Note: the PDK is modified. The flow below ran on IHP SG13G2 with a modified .lib file, in which the cells' delays, pin capacitances and power were randomly rescaled. The results are therefore not those of the original IHP SG13G2. The other PDK files (.lef, .gds, wire RC) are unchanged.

<file path="src/rtl/imm_ext_pipe.sv">
// imm_ext_pipe: immediate extraction and sign/zero extension behind a small
// valid/ready buffer. Illegal formats pass through with out_imm=0, out_err=1.
// Build option: define IMM_EXT_SKID_EN for a 2-entry skid buffer that sustains
// one item per cycle; otherwise a single entry is used (one item per 2 cycles).
//
// state | meaning
// EMPTY | no item held, out_valid=0
// ONE   | head entry holds an item
// TWO   | head and tail both hold items, in_ready=0 (skid build only)
module imm_ext_pipe #(
    parameter int XLEN = 32,
    parameter int N    = 12
) (
    input  logic            clk,
    input  logic            reset,
    input  logic            in_valid,
    output logic            in_ready,
    input  logic [31:0]     in_instr,
    input  logic [2:0]      in_fmt,
    input  logic            in_unsigned,
    output logic            out_valid,
    input  logic            out_ready,
    output logic [XLEN-1:0] out_imm,
    output logic            out_err
);

    typedef enum logic [1:0] {
        EMPTY = 2'd0,
        ONE   = 2'd1,
        TWO   = 2'd2
    } state_t;

    state_t            state, state_nxt;
    logic              accept, drain;
    logic              load_head_in, load_head_tail, load_tail;
    logic              sgn;
    logic [XLEN-1:0]   new_imm;
    logic              new_err;
    logic [XLEN-1:0]   head_imm;
    logic              head_err;
`ifdef IMM_EXT_SKID_EN
    logic [XLEN-1:0]   tail_imm;
    logic              tail_err;
`endif

    assign accept    = in_valid && in_ready;
    assign out_valid = (state != EMPTY);
    assign drain     = out_valid && out_ready;
    assign out_imm   = head_imm;
    assign out_err   = head_err;

    // Assemble the raw immediate for the selected format and extend it to XLEN.
    always_comb begin
        sgn     = 1'b0;
        new_imm = '0;
        new_err = 1'b0;
        case (in_fmt)
            3'd0: begin
                sgn     = ~in_unsigned & in_instr[31];
                new_imm = {{(XLEN-12){sgn}}, in_instr[31:20]};
            end
            3'd1: begin
                sgn     = ~in_unsigned & in_instr[31];
                new_imm = {{(XLEN-12){sgn}}, in_instr[31:25], in_instr[11:7]};
            end
            3'd2: begin
                sgn     = ~in_unsigned & in_instr[31];
                new_imm = {{(XLEN-13){sgn}}, in_instr[31], in_instr[7],
                           in_instr[30:25], in_instr[11:8], 1'b0};
            end
            3'd3: begin
                sgn     = ~in_unsigned & in_instr[31];
                new_imm = {{(XLEN-32){sgn}}, in_instr[31:12], 12'b0};
            end
            3'd4: begin
                sgn     = ~in_unsigned & in_instr[31];
                new_imm = {{(XLEN-21){sgn}}, in_instr[31], in_instr[19:12],
                           in_instr[20], in_instr[30:21], 1'b0};
            end
            3'd5: begin
                // Loop form handles N == XLEN, where a replication would be empty.
                sgn = ~in_unsigned & in_instr[N-1];
                new_imm[N-1:0] = in_instr[N-1:0];
                for (int i = N; i < XLEN; i++) begin
                    new_imm[i] = sgn;
                end
            end
            default: new_err = 1'b1;
        endcase
    end

    // Next buffer state and which entry loads from where.
    always_comb begin
        state_nxt      = state;
        load_head_in   = 1'b0;
        load_head_tail = 1'b0;
        load_tail      = 1'b0;
        case (state)
            EMPTY: begin
                if (accept) begin
                    state_nxt    = ONE;
                    load_head_in = 1'b1;
                end
            end
            ONE: begin
`ifdef IMM_EXT_SKID_EN
                if (accept && drain) begin
                    load_head_in = 1'b1;
                end else if (accept) begin
                    state_nxt = TWO;
                    load_tail = 1'b1;
                end else if (drain) begin
                    state_nxt = EMPTY;
                end
`else
                if (drain) begin
                    state_nxt = EMPTY;
                end
`endif
            end
`ifdef IMM_EXT_SKID_EN
            TWO: begin
                if (drain) begin
                    state_nxt      = ONE;
                    load_head_tail = 1'b1;
                end
            end
`endif
            default: state_nxt = EMPTY;
        endcase
    end

    // State register and registered in_ready.
    always_ff @(posedge clk) begin
        if (reset) begin
            state    <= EMPTY;
            in_ready <= 1'b1;
        end else begin
            state    <= state_nxt;
`ifdef IMM_EXT_SKID_EN
            in_ready <= (state_nxt != TWO);
`else
            in_ready <= (state_nxt == EMPTY);
`endif
        end
    end

    // Head entry: loads from the input or advances from the tail.
    always_ff @(posedge clk) begin
        if (reset) begin
            head_imm <= '0;
            head_err <= 1'b0;
        end else if (load_head_in) begin
            head_imm <= new_imm;
            head_err <= new_err;
`ifdef IMM_EXT_SKID_EN
        end else if (load_head_tail) begin
            head_imm <= tail_imm;
            head_err <= tail_err;
`endif
        end
    end

`ifdef IMM_EXT_SKID_EN
    // Tail entry: catches an item arriving while the head is stalled.
    always_ff @(posedge clk) begin
        if (reset) begin
            tail_imm <= '0;
            tail_err <= 1'b0;
        end else if (load_tail) begin
            tail_imm <= new_imm;
            tail_err <= new_err;
        end
    end
`endif

endmodule
</file>
<file path="config.mk">
export PLATFORM = ihp-sg13g2
export DESIGN_NAME = imm_ext_pipe
export DESIGN_NICKNAME = d
export VERILOG_FILES = /design/src/rtl/imm_ext_pipe.sv
export SDC_FILE = /design/constraint.sdc
export NUM_CORES = 1
export LEC_CHECK = 0
export ABC_AREA = 1
export BUFFER_PORTS_ARGS = -buffer_cell sg13g2_buf_4
export CAP_MARGIN = 0
export CELL_PAD_IN_SITES_DETAIL_PLACEMENT = 1
export CELL_PAD_IN_SITES_GLOBAL_PLACEMENT = 1
export CORE_MARGIN = 20
export CORE_UTILIZATION = 38
export CTS_CLUSTER_DIAMETER = 80
export DETAILED_ROUTE_END_ITERATION = 8
export HOLD_SLACK_MARGIN = 0.08
export LIB_FILES = /design/modified/sg13g2_stdcell_typ_1p20V_25C.lib
export PLACE_DENSITY_LB_ADDON = 0.1
export SYNTH_ARGS = -nofsm -noshare
export SYNTH_HDL_FRONTEND = slang
export SYNTH_SLANG_ARGS = --single-unit
</file>
<file path="constraint.sdc">
create_clock -name clk -period 2.8 [get_ports clk]
set_input_delay 0.56 -clock clk [delete_from_list [all_inputs] [get_ports clk]]
set_output_delay 0.56 -clock clk [all_outputs]
set_load 0.05 [all_outputs]
</file>
<file path="ihp-sg13g2_excerpts/config.mk">
# Some lines of ihp-sg13g2/config.mk
# A value set with ?= is a default, which the design's own settings replace.
export DONT_USE_CELLS += \
sg13g2_lgcp_1 \
sg13g2_sighold \
sg13g2_slgcp_1 \
sg13g2_dfrbp_2
export MIN_ROUTING_LAYER    ?= Metal2
export MAX_ROUTING_LAYER    ?= Metal5
</file>
<file path="ihp-sg13g2_excerpts/tech.lef">
# Some lines of ihp-sg13g2/lef/sg13g2_tech.lef
LAYER Metal1
  TYPE ROUTING ;
  DIRECTION HORIZONTAL ;
  PITCH 0.42 ;
  WIDTH 0.16 ;
END Metal1
LAYER Metal2
  TYPE ROUTING ;
  DIRECTION VERTICAL ;
  PITCH 0.48 ;
  WIDTH 0.20 ;
END Metal2
LAYER Metal3
  TYPE ROUTING ;
  DIRECTION HORIZONTAL ;
  PITCH 0.42 ;
  WIDTH 0.20 ;
END Metal3
LAYER Metal4
  TYPE ROUTING ;
  DIRECTION VERTICAL ;
  PITCH 0.48 ;
  WIDTH 0.20 ;
END Metal4
LAYER Metal5
  TYPE ROUTING ;
  DIRECTION HORIZONTAL ;
  PITCH 0.42 ;
  WIDTH 0.20 ;
END Metal5
# Some lines of ihp-sg13g2/lef/sg13g2_stdcell.lef
SITE CoreSite
  CLASS CORE ;
  SIZE 0.48 BY 3.78 ;
END CoreSite
</file>
<file path="ihp-sg13g2_excerpts/setRC.tcl">
# Some lines of ihp-sg13g2/setRC.tcl
# kohm/um and pF/um, for estimates until the routed wires are extracted.
set_layer_rc -layer Metal2 -resistance 2.53519E-03 -capacitance 1.69121E-04
set_layer_rc -layer Metal3 -resistance 1.54329E-03 -capacitance 1.82832E-04
set_layer_rc -layer Metal4 -resistance 6.31424E-04 -capacitance 1.66454E-04
set_layer_rc -layer Metal5 -resistance 6.84051E-04 -capacitance 8.57431E-05
set_wire_rc -signal -resistance 2.07259E-03 -capacitance 1.73072E-04
set_wire_rc -clock -resistance 2.48603E-03 -capacitance 1.44812E-04
</file>
<file path="ihp-sg13g2_excerpts/modified/cells.lib">
/* modified .lib (not the original values) */
/* An excerpt, not the whole library; the values are the modified ones that the flow read. Cells:
   for some kinds of gate, the type with the most total area after synthesis of the first run. It
   also covers part of the worst setup path after layout of the first run. Some of that path's arcs
   have their delay table, with only the index points near the path's slews and loads. Where several
   tables fit an arc's edges, the slowest sets its delay; tables that set no delay on this path are
   left out. The other tables are samples, cut to their first index points. Everything else is left
   out. */
/* /design/modified/sg13g2_stdcell_typ_1p20V_25C.lib (modified) */
library (sg13g2_stdcell_typ_1p20V_25C) {
  delay_model : table_lookup;
  capacitive_load_unit (1,pf);
  leakage_power_unit : "1pW";
  time_unit : "1ns";
  voltage_unit : "1V";
  input_threshold_pct_fall : 50;
  input_threshold_pct_rise : 50;
  nom_voltage : 1.2;
  output_threshold_pct_fall : 50;
  output_threshold_pct_rise : 50;
  slew_lower_threshold_pct_fall : 20;
  slew_lower_threshold_pct_rise : 20;
  slew_upper_threshold_pct_fall : 80;
  slew_upper_threshold_pct_rise : 80;
  power_lut_template (POWER_7x7ds1) {
    variable_1 : input_transition_time;
    variable_2 : total_output_net_capacitance;
  }
  lu_table_template (TIMING_DELAY_7x7ds1) {
    variable_1 : input_net_transition;
    variable_2 : total_output_net_capacitance;
  }
  power_lut_template (passive_POWER_7x1ds1) {
    variable_1 : input_transition_time;
  }
  cell (sg13g2_a21oi_1) {
    area : 9.072;
    cell_leakage_power : 209.493;
    pin (Y) {
      direction : "output";
      function : "!((A1*A2)+B1)";
      timing () {
        related_pin : "A1";
        timing_sense : negative_unate;
        timing_type : combinational;
        cell_rise (TIMING_DELAY_7x7ds1) {
          index_1 ("0.0966, 0.174, 0.3294");
          index_2 ("0.001, 0.0234, 0.039");
          values ( \
            "0.103886, 0.301962, 0.431315", \
            "0.124033, 0.340986, 0.471986", \
            "0.149065, 0.409808, 0.549402" \
          );
        }
      }
      timing () {
        related_pin : "B1";
        timing_sense : negative_unate;
        timing_type : combinational;
        when : "(A1 * !A2)";
        cell_rise (TIMING_DELAY_7x7ds1) {
          index_1 ("0.0186, 0.0966");
          index_2 ("0.001, 0.0234");
          values ( \
            "0.0632801, 0.254371", \
            "0.102208, 0.30476" \
          );
        }
      }
      internal_power () {
        related_pin : "B1";
        rise_power (POWER_7x7ds1) {
          index_1 ("0.0186, 0.0966");
          index_2 ("0.001, 0.0234, 0.039");
          values ( \
            "0.00200635, 0.00240666, 0.00236973", \
            "0.00195317, 0.00218401, 0.00222698" \
          );
        }
      }
    }
    pin (A1) {
      direction : "input";
      capacitance : 0.00349615;
    }
    pin (A2) {
      direction : "input";
      capacitance : 0.00353741;
    }
    pin (B1) {
      direction : "input";
      capacitance : 0.00333882;
    }
  }
  cell (sg13g2_and2_1) {
    area : 9.072;
    cell_leakage_power : 232.561;
    pin (X) {
      direction : "output";
      function : "(A*B)";
      timing () {
        related_pin : "A";
        timing_sense : positive_unate;
        timing_type : combinational;
        cell_rise (TIMING_DELAY_7x7ds1) {
          index_1 ("0.0186, 0.0966, 0.174");
          index_2 ("0.001, 0.0234");
          values ( \
            "0.0987833, 0.201272", \
            "0.146746, 0.250685", \
            "0.17822, 0.283391" \
          );
        }
      }
    }
    pin (A) {
      direction : "input";
      capacitance : 0.00266969;
    }
    pin (B) {
      direction : "input";
      capacitance : 0.00266293;
    }
  }
  cell (sg13g2_buf_1) {
    area : 7.2576;
    pin (X) {
      direction : "output";
      function : "A";
      timing () {
        related_pin : "A";
        timing_sense : positive_unate;
        timing_type : combinational;
        cell_fall (TIMING_DELAY_7x7ds1) {
          index_1 ("0.0966, 0.174, 0.3294, 0.6408, 1.263");
          index_2 ("0.001, 0.0234, 0.039, 0.0648");
          values ( \
            "0.139335, 0.231682, 0.288649, 0.382276", \
            "0.171836, 0.266446, 0.323591, 0.417467", \
            "0.216342, 0.31718, 0.37417, 0.468151", \
            "0.274932, 0.386753, 0.4438, 0.537558", \
            "0.346057, 0.477438, 0.536559, 0.630932" \
          );
        }
      }
    }
    pin (A) {
      direction : "input";
      capacitance : 0.0024671;
    }
  }
  cell (sg13g2_buf_8) {
    area : 23.5872;
    cell_leakage_power : 1011.33;
    pin (X) {
      direction : "output";
      function : "A";
    }
    pin (A) {
      direction : "input";
      capacitance : 0.0093367;
    }
  }
  cell (sg13g2_dfrbpq_1) {
    area : 48.9888;
    cell_leakage_power : 872.982;
    pin (Q) {
      direction : "output";
      function : "IQ";
      timing () {
        related_pin : "CLK";
        timing_sense : non_unate;
        timing_type : rising_edge;
        cell_fall (TIMING_DELAY_7x7ds1) {
          index_1 ("0.0186, 0.0966");
          index_2 ("0.001, 0.0234, 0.039");
          values ( \
            "0.249942, 0.338771, 0.394844", \
            "0.310868, 0.399902, 0.456197" \
          );
        }
      }
    }
    pin (CLK) {
      direction : "input";
      capacitance : 0.00265889;
      internal_power () {
        rise_power (passive_POWER_7x1ds1) {
          index_1 ("0.0186, 0.0966, 0.174");
          values ( \
            "0.00751182, 0.00724914, 0.00726709" \
          );
        }
      }
    }
    pin (D) {
      direction : "input";
      capacitance : 0.00136284;
    }
    pin (RESET_B) {
      direction : "input";
      capacitance : 0.00488319;
    }
    ff (IQ,IQN) {
      clear : "RESET_B'";
      clocked_on : "CLK";
      next_state : "D";
    }
  }
  cell (sg13g2_inv_1) {
    area : 5.4432;
    cell_leakage_power : 88.8345;
    pin (Y) {
      direction : "output";
      function : "!(A)";
      timing () {
        related_pin : "A";
        timing_sense : negative_unate;
        timing_type : combinational;
        cell_rise (TIMING_DELAY_7x7ds1) {
          index_1 ("0.0186, 0.0966");
          index_2 ("0.001, 0.0234");
          values ( \
            "0.0230325, 0.0950845", \
            "0.0446134, 0.142664" \
          );
        }
        cell_fall (TIMING_DELAY_7x7ds1) {
          index_1 ("0.0966, 0.174");
          index_2 ("0.001, 0.0234, 0.039");
          values ( \
            "0.0444463, 0.131992, 0.17414", \
            "0.0564556, 0.170122, 0.219713" \
          );
        }
      }
      internal_power () {
        related_pin : "A";
        rise_power (POWER_7x7ds1) {
          index_1 ("0.0186, 0.0966, 0.174");
          index_2 ("0.001, 0.0234, 0.039");
          values ( \
            "0.00170057, 0.00218683, 0.00218015", \
            "0.00170007, 0.00191615, 0.00200201", \
            "0.00190557, 0.00185377, 0.00190564" \
          );
        }
      }
    }
    pin (A) {
      direction : "input";
      capacitance : 0.0029248;
    }
  }
  cell (sg13g2_nand2_1) {
    area : 7.2576;
    cell_leakage_power : 88.5577;
    pin (Y) {
      direction : "output";
      function : "!(A*B)";
    }
    pin (A) {
      direction : "input";
      capacitance : 0.00363627;
    }
    pin (B) {
      direction : "input";
      capacitance : 0.00375243;
    }
  }
  cell (sg13g2_nand3_1) {
    area : 9.072;
    pin (Y) {
      direction : "output";
      function : "!(A*B*C)";
      timing () {
        related_pin : "A";
        timing_sense : negative_unate;
        timing_type : combinational;
        cell_fall (TIMING_DELAY_7x7ds1) {
          index_1 ("0.0186, 0.0966, 0.174");
          index_2 ("0.001, 0.0234, 0.039");
          values ( \
            "0.0799519, 0.328042, 0.497417", \
            "0.126345, 0.395087, 0.565427", \
            "0.155852, 0.459239, 0.632949" \
          );
        }
      }
    }
    pin (A) {
      direction : "input";
      capacitance : 0.00362851;
    }
    pin (B) {
      direction : "input";
      capacitance : 0.00379196;
    }
    pin (C) {
      direction : "input";
      capacitance : 0.00375375;
    }
  }
  cell (sg13g2_nor2_2) {
    area : 10.8864;
    cell_leakage_power : 260.402;
    pin (Y) {
      direction : "output";
      function : "!(A+B)";
      timing () {
        related_pin : "A";
        timing_sense : negative_unate;
        timing_type : combinational;
        cell_rise (TIMING_DELAY_7x7ds1) {
          index_1 ("0.0186, 0.0966");
          index_2 ("0.001, 0.0234");
          values ( \
            "0.073274, 0.197538", \
            "0.116674, 0.25463" \
          );
        }
      }
    }
    pin (A) {
      direction : "input";
      capacitance : 0.00638365;
    }
    pin (B) {
      direction : "input";
      capacitance : 0.00616475;
    }
  }
  cell (sg13g2_o21ai_1) {
    area : 9.072;
    cell_leakage_power : 221.62;
    pin (Y) {
      direction : "output";
      function : "!((A1+A2)*B1)";
      timing () {
        related_pin : "A1";
        timing_sense : negative_unate;
        timing_type : combinational;
        cell_rise (TIMING_DELAY_7x7ds1) {
          index_1 ("0.0186, 0.0966");
          index_2 ("0.001, 0.0234, 0.039");
          values ( \
            "0.0962518, 0.322023, 0.476617", \
            "0.137302, 0.368686, 0.523688" \
          );
        }
      }
    }
    pin (A1) {
      direction : "input";
      capacitance : 0.00300068;
    }
    pin (A2) {
      direction : "input";
      capacitance : 0.00297313;
    }
    pin (B1) {
      direction : "input";
      capacitance : 0.00285657;
    }
  }
  cell (sg13g2_or3_2) {
    area : 14.5152;
    cell_leakage_power : 316.916;
    pin (X) {
      direction : "output";
      function : "(A+B+C)";
      timing () {
        related_pin : "A";
        timing_sense : positive_unate;
        timing_type : combinational;
        cell_rise (TIMING_DELAY_7x7ds1) {
          index_1 ("0.0186, 0.0966, 0.174");
          index_2 ("0.001, 0.0468");
          values ( \
            "0.0774474, 0.154051", \
            "0.122975, 0.200313", \
            "0.155593, 0.235041" \
          );
        }
      }
    }
    pin (A) {
      direction : "input";
      capacitance : 0.0031804;
    }
    pin (B) {
      direction : "input";
      capacitance : 0.00310149;
    }
    pin (C) {
      direction : "input";
      capacitance : 0.00294795;
    }
  }
  cell (sg13g2_tiehi) {
    area : 7.2576;
    cell_leakage_power : 113.81;
    pin (L_HI) {
      direction : "output";
      function : "1";
    }
  }
}
</file>
(results with the modified .lib)
* The excerpt's cells in the synthesized netlist of the first run
** Cells by type
- dfrbpq_1 :: number 35, area 1714.6 µm²
- a21oi_1 :: number 96, area 870.9 µm²
- inv_1 :: number 78, area 424.6 µm²
- nand2_1 :: number 14, area 101.6 µm²
- buf_8 :: number 2, area 47.2 µm²
- buf_1 :: number 6, area 43.5 µm²
- nor2_2 :: number 4, area 43.5 µm²
- or3_2 :: number 2, area 29.0 µm²
- nand3_1 :: number 3, area 27.2 µm²
- o21ai_1 :: number 3, area 27.2 µm²
- and2_1 :: number 1, area 9.1 µm²
- tiehi :: number 1, area 7.3 µm²
- types not in the excerpt (12) :: number 28, area 295.7 µm²
- total :: number 273, area 3641.4 µm²

* Cell delays on the worst setup path of the routed design of the first run
Loads are pin plus wire capacitance. Wire resistance can move a delay away from a plain table lookup.
** Launch
- Path kind :: register to register
- Launch clock arrival :: 0.4069 ns
** Arcs
- dfrbpq_1 :: timing arc CLK -> Q, transitions rise -> fall, wire delay to the input 0.0000 ns, input transition 0.0697 ns, fanout 2, load 0.0079 pF, cell delay 0.3173 ns, output arrival 0.7243 ns
- inv_1 :: timing arc A -> Y, transitions fall -> rise, wire delay to the input 0.0000 ns, input transition 0.0539 ns, fanout 2, load 0.0083 pF, cell delay 0.0602 ns, output arrival 0.7845 ns
- nand3_1 :: timing arc A -> Y, transitions rise -> fall, wire delay to the input 0.0000 ns, input transition 0.0521 ns, fanout 5, load 0.0216 pF, cell delay 0.3364 ns, output arrival 1.1209 ns
- buf_1 :: timing arc A -> X, transitions fall -> fall, wire delay to the input 0.0004 ns, input transition 0.3588 ns, fanout 6, load 0.0265 pF, cell delay 0.3349 ns, output arrival 1.4561 ns
- buf_1 :: timing arc A -> X, transitions fall -> fall, wire delay to the input 0.0005 ns, input transition 0.1498 ns, fanout 7, load 0.0336 pF, cell delay 0.2925 ns, output arrival 1.7491 ns
- a21oi_1 :: timing arc A1 -> Y, transitions fall -> rise, wire delay to the input 0.0003 ns, input transition 0.1796 ns, fanout 1, load 0.0057 pF, cell delay 0.1707 ns, output arrival 1.9201 ns
- inv_1 :: timing arc A -> Y, transitions rise -> fall, wire delay to the input 0.0001 ns, input transition 0.1405 ns, fanout 1, load 0.0066 pF, cell delay 0.0770 ns, output arrival 1.9972 ns
- a21oi_1 :: timing arc B1 -> Y, transitions fall -> rise, wire delay to the input 0.0001 ns, input transition 0.0526 ns, fanout 1, load 0.0094 pF, cell delay 0.1534 ns, output arrival 2.1506 ns
** At the end point
- Arrival :: 2.1508 ns
- Required time :: 2.9636 ns
- Path slack :: 0.8129 ns

(results with the modified .lib)
==> results of run 1 <==
==> cell usage in the layout (no fill, tap or decap), drive strengths merged <==
master	Yosys	final
buf	15	108
a21oi	96	96
inv	79	79
dfrbpq	35	35
tiehi	1	35
nand2	19	19
nor2	7	7
a21o	4	4
nand3	3	3
o21ai	3	3
or3	2	2
a22oi	2	2
nor3	2	2
or2	2	2
and2	1	1
nor2b	1	1
or4	1	1
==> power breakdown <==
group | total [mW] | internal (mW) | switching (mW)
combinational | 0.304 | 0.123 | 0.181
sequential | 0.509 | 0.493 | 0.0160
clock | 0.312 | 0.184 | 0.128
==> per-layer routing <==
metal / vias to the layer above / share of wire (%) / wire, µm
Metal2: 868 / 55 / 5000
Metal5: - / 0 / 0
Metal1: 1092 / - / -
Metal3: 6 / 44 / 3970
Metal4: 0 / 0.43 / 39
==> worst max-delay path: stages, from the launching register on <==
cell and delay, ns:
dfrbpq_1 0.32, inv_1 0.06, nand3_1 0.34, buf_1 0.33, buf_1 0.29, a21oi_1 0.17, inv_1 0.08, a21oi_1 0.15
==> registers in the layout (all words and copies together) (netlist names) <==
name      cells
out_err       1
state         1
in_ready      1
out_imm      32
==> cells by family (layout without fill, tap and decap cells) <==
kind of cell | after synthesis | count (layout) | share of synthesized area [%]
compound gates | 105 | 105 | 26.7
buf+inv | 94 | 187 | 16.5
simple gates | 38 | 38 | 9.57
flops | 35 | 35 | 47.1
other cells | 1 | 35 | 0.199
==> stage by stage <==
step                std cells  power (mW)  worst slack, ns
finish                    400        1.13            0.813
global route              400        1.18            0.557
CTS                       400        1.14            0.806
detailed placement        386       0.825            0.526
global placement          386       0.820            0.543
floorplan                 307       0.693             1.06
==> layout make-up <==
| cell class | count | area (µm²) | area share, % |
|---|---|---|---|
| flip-flops and latches | 35 | 1710 | 33.5 |
| repair buffers | 94 | 1220 | 23.8 |
| tie cells | 35 | 254 | 4.96 |
| clock buffers | 14 | 176 | 3.44 |
| inverters | 79 | 435 | 8.50 |
| multi-input cells | 143 | 1320 | 25.8 |
==> worst max-delay path by stage <==
stage	startpoint	end	depth (start not counted)
2_1_floorplan	in_ready	out_imm[3]	5
3_3_place_gp	in_valid	out_imm[27]	7
3_5_place_dp	in_valid	out_imm[27]	7
4_1_cts	state[0]	out_imm[27]	7
5_1_grt	state[0]	out_imm[17]	7
6_report	state[0]	out_imm[27]	7
==> results_dict.tcl, run 1 <==
set metrics [dict create \
    status "completed" \
    fin_crit_ns 1.99 \
    rsz0062_at_grt "false" \
    grt_pass1_wl_um 14100 \
    cts_tree "done" \
    crit_fanout 7 \
    wl_per_cell_um 22.5 \
    metal4_usage_pct 0 \
    min_path_type "in -> reg" \
    fillers 693 \
    numCtsBuffers 9 \
    holdPathEnd "out_imm[12]" \
    worstMarginPinSlew_ns 0.385 \
    ctsHoldBuffers 0 \
    cts_resized 0 \
    dieHeight_um 138 \
    hold_slack_ns 0.442 \
    netlist_top_cells_count "a21oi_1 (96), inv_1 (78), dfrbpq_1 (35), nand2_1 (14), buf_1 (6)" \
    tapCellCount 0 \
    antenna_found_initial 0 \
    p_per_area_nw_per_um2 220 \
    tns_ns 0 \
    synth_most_common_cell "a21oi_1" \
    ios 75 \
    detail-route-antenna-nets 0 \
    synth-seq-cells 35 \
    grt_pass1_vias 2192 \
    end_kind "flop" \
    synth.distinct_cells 24 \
    min_from "in_instr[12]" \
    antenna_cells 0 \
    place_area_um2 4940 \
    clk_latency_ns 0.41 \
    clk_pin_slew_ns 0.07 \
    ir_drop_mv 1.51 \
    post-cts-setup-buffers 0 \
    gp_congestion 0.524 \
    vias_per_cell 4.92 \
    gr-total-overflow 0 \
    reg2reg_from "state[0]" \
    hold_depth 3 \
    num-nets-final 437 \
    core_um2 9210 \
    synth-seq-area-share_pct 47.1 \
    htreeDepth 3 \
    via_count 1966 \
    port_buffers 74 \
    avgSynthCellArea_um2 13.3 \
    dieArea_um2 19000 \
    drt_iter0_markers 52 \
    drt_wl_total_um 9010 \
    drv_fanout 0 \
    syn_inst 273 \
    drive_gt1_share_pct 25.5 \
    rr_endpoint "out_imm[27]" \
    start_kind "flop" \
    yosys-top-cells-area "dfrbpq_1 (47%), a21oi_1 (24%), inv_1 (12%)" \
    drcViolationCount 0 \
    cts-root-buf "buf_4" \
    grt_max_degree 9 \
    dpl.hpwl_um 7380 \
    finalHoldViolCount 0 \
    area_growth_pct 40.6 \
    final_area_um2 5120 \
    gr-usage-metal2_pct 17.3 \
    fmax_mhz 503 \
    synth_top_area_share_pct 47.1 \
    cap_viol_max_count 0 \
    cp.required_ns 2.96 \
    critPathKind "reg -> reg" \
    dr.pass1.iters 4 \
    r2r_slack_ns 0.81 \
    finalSetupViolations 0 \
    use_metal3_pct 10.4 \
    die_x_um 138 \
    finalCritPeriodShare_pct 71.0 \
    grtUsageTotal_pct 6.72 \
    finalMaxSlewViolations 0 \
    leakagePower_nw 450 \
    relSlewSlack_pct 84.6 \
    cp.arrival_ns 2.15 \
    synth_warnings 1 \
    start_util_pct 39.5 \
    reg2reg_depth 7 \
    final_util_pct 55.6 \
    synth_ff_type "dfrbpq_1" \
    finClkSkew_ns 0.00591 \
    synth_top_area_cell "dfrbpq_1" \
    cts_sinks 35 \
    top_usage_layer "Metal2" \
    syn_area_um2 3640 \
    cts_max_path_buffers 2 \
    fp-row-count 25 \
]
Note: power is estimated with default switching activity, not from simulation.
==> run 2: changes to the inputs <==
--- a/config.mk
+++ b/config.mk
@@ -11,7 +11,7 @@
 export CELL_PAD_IN_SITES_DETAIL_PLACEMENT = 1
 export CELL_PAD_IN_SITES_GLOBAL_PLACEMENT = 1
 export CORE_MARGIN = 20
-export CORE_UTILIZATION = 38
+export CORE_UTILIZATION = 34
 export CTS_CLUSTER_DIAMETER = 80
 export DETAILED_ROUTE_END_ITERATION = 8
 export HOLD_SLACK_MARGIN = 0.08
==> constraint.sdc (replaced) <==
create_clock -name clk -period 1.8 [get_ports clk]
set_input_delay 0.36 -clock clk [delete_from_list [all_inputs] [get_ports clk]]
set_output_delay 0.36 -clock clk [all_outputs]
set_load 0.05 [all_outputs]
(results with the modified .lib)
==> run 2 against run 1 <==
Against the previous run:
- flip-flop and latch count did not move
- total power rose by 60%
- first-iteration DRC count grew 25%
- register-to-register slack got worse by 0.69 ns
- critical path depth rose by 1
- final cell count up 3.5%
- clock-buffer cell count unchanged
- non-clock buffer count is 14 higher
- clock skew up 0.0034 ns
==> results_dict.tcl, run 2 (same netlist as run 1, synthesis figures left out) <==
set metrics [dict create \
    clk_latency_ns 0.41 \
    via_count 1997 \
    grt_max_degree 9 \
    reg2reg_from "state[0]" \
    antenna_cells 0 \
    start_util_pct 35.9 \
    status "completed" \
    port_buffers 74 \
    metal4_usage_pct 0 \
    place_ws_ns 0.0164 \
    cts-root-buf "buf_4" \
    relSlewSlack_pct 84.7 \
    r2r_slack_ns 0.12 \
    gp_congestion 0.498 \
    antenna_found_initial 0 \
    rr_endpoint "out_imm[23]" \
    wl_per_cell_um 23.3 \
    final_cell_mix "a21oi_1 (95), buf_4 (87), inv_1 (78)" \
    tns_ns 0 \
    cp.arrival_ns 1.87 \
    core_um2 10100 \
    dieArea_um2 20600 \
    drv_fanout 0 \
    use_metal3_pct 10.3 \
    cap_viol_max_count 0 \
    finalCritPeriodShare_pct 93.3 \
    holdPathEnd "out_imm[12]" \
    detail-route-antenna-nets 0 \
    die_x_um 143 \
    num-nets-final 451 \
    dieHeight_um 143 \
    numCtsBuffers 9 \
    htreeDepth 3 \
    fp-row-count 26 \
    start_kind "flop" \
    fin_crit_ns 1.68 \
    critPathKind "reg -> reg" \
    fmax_mhz 596 \
    gr-usage-metal2_pct 17.3 \
    leakagePower_nw 549 \
    finalHoldViolCount 0 \
    cts_tree "done" \
    cp.required_ns 1.99 \
    post-cts-setup-buffers 0 \
    p_comb_share_pct 28.4 \
    drcViolationCount 0 \
    cts_resized 0 \
    final_common_cell "a21oi_1" \
    hold_depth 3 \
    ctsHoldBuffers 0 \
    p_per_area_nw_per_um2 337 \
    final_area_um2 5330 \
    place_area_um2 5150 \
    top_usage_layer "Metal2" \
    setup_ws_ns 0.121 \
    min_path_type "in -> reg" \
    p_switching_mw 0.523 \
    vias_per_cell 4.82 \
    drt_wl_total_um 9650 \
    ir_drop_mv 3.45 \
    finalSetupViolations 0 \
    dr.pass1.iters 4 \
    p_sw_share_pct 29.1 \
    drive_gt1_share_pct 28.0 \
    p_total_mw 1.80 \
    area_growth_pct 46.4 \
    worstMarginPinSlew_ns 0.383 \
    ios 75 \
    drt_iter0_markers 65 \
    clk_pin_slew_ns 0.08 \
    tapCellCount 0 \
    largest_register_ffs 32 \
    finalMaxSlewViolations 0 \
    clockPowerShare_pct 27.5 \
    grtUsageTotal_pct 6.71 \
    gr-total-overflow 0 \
    grt_pass1_wl_um 14900 \
    min_from "in_instr[12]" \
    end_kind "flop" \
    seq_power_share_pct 44.2 \
    cts_max_path_buffers 2 \
    intPower_mw 1.27 \
    finClkSkew_ns 0.00931 \
    cts_sinks 35 \
    rsz0062_at_grt "true" \
    crit_fanout 8 \
    reg2reg_depth 8 \
    hold_slack_ns 0.248 \
    dpl.hpwl_um 7990 \
    grt_pass1_vias 2244 \
]
run 2: cell types whose count changed in the layout (fill, tap and decap cells not counted), sizes merged:
cell / before / now
buf: 108 / 122
run 2: cell type report:
class | count | area (µm²)
Timing Repair Buffer | 108 | 1420
Clock buffer | 14 | 176
Fill cell | 750 | 4810
Inverter | 79 | 435
Multi-Input combinational cell | 143 | 1320
Tie cell | 35 | 254
Sequential cell | 35 | 1720
run 2: critical path, stage by stage (launching register included):
cell      delay (ns)
dfrbpq_2        0.33
inv_1           0.06
nand3_1         0.16
buf_4           0.24
buf_8           0.18
buf_1           0.18
a21oi_1         0.13
inv_1           0.07
a21oi_1         0.10
run 2: per-layer routing:
layer,vias to the layer above,routed length [µm]
Metal1,1128,-
Metal2,859,5430
Metal3,10,4160
Metal4,0,51
Metal5,-,0
run 2: metrics by stage:
| stage | cells | utilization, % |
|---|---|---|
| global route | 414 | 52.6 |
| finish | 414 | 52.6 |
| CTS | 414 | 52.5 |
| detailed placement | 400 | 50.8 |
| floorplan | 307 | - |
| global placement | 400 | 50.8 |
run 2: worst max-delay path by stage:
| stage | from | to | slack (ns) |
|---|---|---|---|
| 2_1_floorplan | in_ready | out_imm[3] | 0.06 |
| 3_3_place_gp | in_valid | out_imm[26] | 0.08 |
| 3_5_place_dp | in_valid | out_imm[27] | 0.02 |
| 4_1_cts | state[0] | out_imm[27] | 0.1 |
| 5_1_grt | state[0] | out_imm[22] | -0.04 |
| 6_report | state[0] | out_imm[23] | 0.12 |
run 2: power by group through the flow:
stage | clock network (mW) | logic (mW) | registers (mW)
floorplan | 0 | 0.164 | 0.914
global placement | 0 | 0.503 | 0.806
detailed placement | 0 | 0.511 | 0.808
CTS | 0.504 | 0.515 | 0.793
global route | 0.539 | 0.554 | 0.797
finish | 0.494 | 0.509 | 0.793
==> run 3: changes to the inputs <==
--- a/config.mk
+++ b/config.mk
@@ -5,13 +5,13 @@
 export SDC_FILE = /design/constraint.sdc
 export NUM_CORES = 1
 export LEC_CHECK = 0
-export ABC_AREA = 1
+export ABC_AREA = 0
 export BUFFER_PORTS_ARGS = -buffer_cell sg13g2_buf_4
 export CAP_MARGIN = 0
 export CELL_PAD_IN_SITES_DETAIL_PLACEMENT = 1
 export CELL_PAD_IN_SITES_GLOBAL_PLACEMENT = 1
 export CORE_MARGIN = 20
-export CORE_UTILIZATION = 34
+export CORE_UTILIZATION = 35
 export CTS_CLUSTER_DIAMETER = 80
 export DETAILED_ROUTE_END_ITERATION = 8
 export HOLD_SLACK_MARGIN = 0.08
(results with the modified .lib)
==> run 3 against run 2 <==
Against the previous run:
- non-clock buffer count stayed put
- clock power up 3%
- critical path type unchanged
- total power decreased by 1.0%
- sequential power hardly changed
- first-iteration DRC count increased by 46%
==> results_dict.tcl, run 3 <==
set metrics [dict create \
    status "completed" \
    setup_ws_ns 0.159 \
    fin_crit_ns 1.64 \
    fillers 636 \
    grt_pass1_vias 1991 \
    synth_ff_type "dfrbpq_1" \
    cts_sinks 35 \
    finalSetupViolations 0 \
    cts_max_path_buffers 2 \
    placedCellCount 316 \
    synth.distinct_cells 24 \
    reg2reg_depth 6 \
    r2r_slack_ns 0.16 \
    start_kind "flop" \
    grt_max_degree 9 \
    crit_start "in_ready" \
    dieArea_um2 18900 \
    antenna_cells 0 \
    die_x_um 138 \
    place_ws_ns -0.0714 \
    drive_gt1_share_pct 37.3 \
    wl_per_cell_um 26.3 \
    p_per_area_nw_per_um2 353 \
    endpoint "out_imm[28]" \
    clk_pin_slew_ns 0.08 \
    leakagePower_nw 491 \
    finalHoldViolCount 0 \
    cp.required_ns 1.99 \
    cp.arrival_ns 1.83 \
    synth_mux_area_share_pct 0 \
    final_cell_mix "buf_4 (85), a21oi_1 (44), tiehi (35)" \
    final_area_um2 5040 \
    gr-total-overflow 0 \
    dr.pass1.iters 4 \
    finalCritPeriodShare_pct 91.2 \
    synth_xor_area_share_pct 0.436 \
    relSlewSlack_pct 89.5 \
    crit_chain "nand2_1 > nor2_2 > buf_4 > buf_1 > o21ai_1 > a21oi_1" \
    avgSynthCellArea_um2 17.3 \
    finalMaxSlewViolations 0 \
    ir_drop_mv 2.03 \
    worstMarginPinSlew_ns 0.263 \
    area_growth_pct 51.5 \
    core_um2 9160 \
    finClkSkew_ns 0.00924 \
    crit_fanout 8 \
    p_total_mw 1.78 \
    final_util_pct 55.0 \
    drt_iter0_markers 95 \
    start_util_pct 36.3 \
    gp_congestion 0.539 \
    synth_compound_area_share_pct 31.8 \
    drt_wl_total_um 8740 \
    yosys.area_share.simple_pct 8.23 \
    min_from "reset" \
    synth_top_area_share_pct 51.5 \
    critPathKind "reg -> reg" \
    vias_per_cell 5.30 \
    antenna_found_initial 0 \
    num-nets-final 367 \
    cts_tree "done" \
    syn_inst 192 \
    tns_ns 0 \
    port_buffers 74 \
    grtUsageTotal_pct 6.53 \
    reg2reg_from "in_ready" \
    cap_viol_max_count 0 \
    grt_pass1_wl_um 13600 \
    end_kind "flop" \
    via_count 1760 \
    synth_most_common_cell "a21oi_1" \
    synth_comb_area_leader "compound AO/OA/AOI/OAI gates" \
    netlist_top_cells_count "a21oi_1 (44), dfrbpq_1 (35), o21ai_1 (33), a21oi_2 (12)" \
    cpMaxStageDelayCell "dfrbpq_2" \
    detail-route-antenna-nets 0 \
    fmax_mhz 609 \
    rr_endpoint "out_imm[28]" \
    numCtsBuffers 9 \
    dieHeight_um 138 \
    drcViolationCount 0 \
    dpl.hpwl_um 7210 \
    drv_fanout 0 \
    largest_register_ffs 32 \
    final_common_cell "buf_4" \
    multi_input_area_um2 1350 \
    place_area_um2 4850 \
    hold_slack_ns 0.178 \
    syn_area_um2 3330 \
    rsz0062_at_grt "false" \
    clk_latency_ns 0.41 \
    yosys-top-cells-area "dfrbpq_1 (52%), a21oi_1 (12%), o21ai_1 (9.0%)" \
    cts-root-buf "buf_4" \
    slowest_delay_ns 0.34 \
    htreeDepth 3 \
    fin_cells 332 \
    synth-seq-area-share_pct 51.5 \
    fp-row-count 25 \
    min_path_type "in -> reg" \
    synth_top_area_cell "dfrbpq_1" \
    synth-seq-cells 35 \
    ios 75 \
    regArea_um2 1720 \
    ctsHoldBuffers 0 \
    tapCellCount 0 \
    synth_warnings 1 \
]
run 3: where the power goes:
group          internal, mW  switching [mW]
Combinational         0.218           0.259
Clock                 0.301           0.207
Sequential            0.765          0.0267
Total                  1.28           0.493
run 3: how the worst min path moves through the flow:
stage	endpoint	slack [ns]	cells after the start
after global placement	out_err	0.51	2
after global routing	out_err	0.13	2
after CTS	out_err	0.16	2
final	out_err	0.18	2
after floorplan	out_err	0.44	1
after detailed placement	out_err	0.52	2
run 3: what timing repair did:
item / CTS / global route
gates resized for setup: 0 / 1
setup buffers: 0 / 0
endpoints found under the setup margin: 0 / 1
run 3: cell type report:
cell class	count	share of cell area, %
timing repair buffer	108	30.2
tie	35	5.04
clock buffer	16	3.78
inverter	2	0.216
multi-input combinational	136	26.7
sequential	35	34.0
run 3: routing by layer:
layer | vias up | track usage [%] | routed length (µm)
Metal4 | 0 | 0 | 37
Metal2 | 780 | 17.2 | 4960
Metal1 | 968 | - | -
Metal5 | - | 0 | 0
Metal3 | 12 | 9.87 | 3750
run 3: worst max-delay path, delay by kind of cell, from the launching register on:
| family | cells | cell delay (ns) |
|---|---|---|
| buffers and inverters | 2 | 0.49 |
| and+or+nand+nor | 2 | 0.33 |
| AOI/OAI and AO/OA | 2 | 0.26 |
| DFF | 1 | 0.34 |
run 3: logic make-up after synthesis:
group,Yosys count
simple gates,31
flops,35
compound gates,104
xor+xnor,1
buf+inv,20
other cells,1
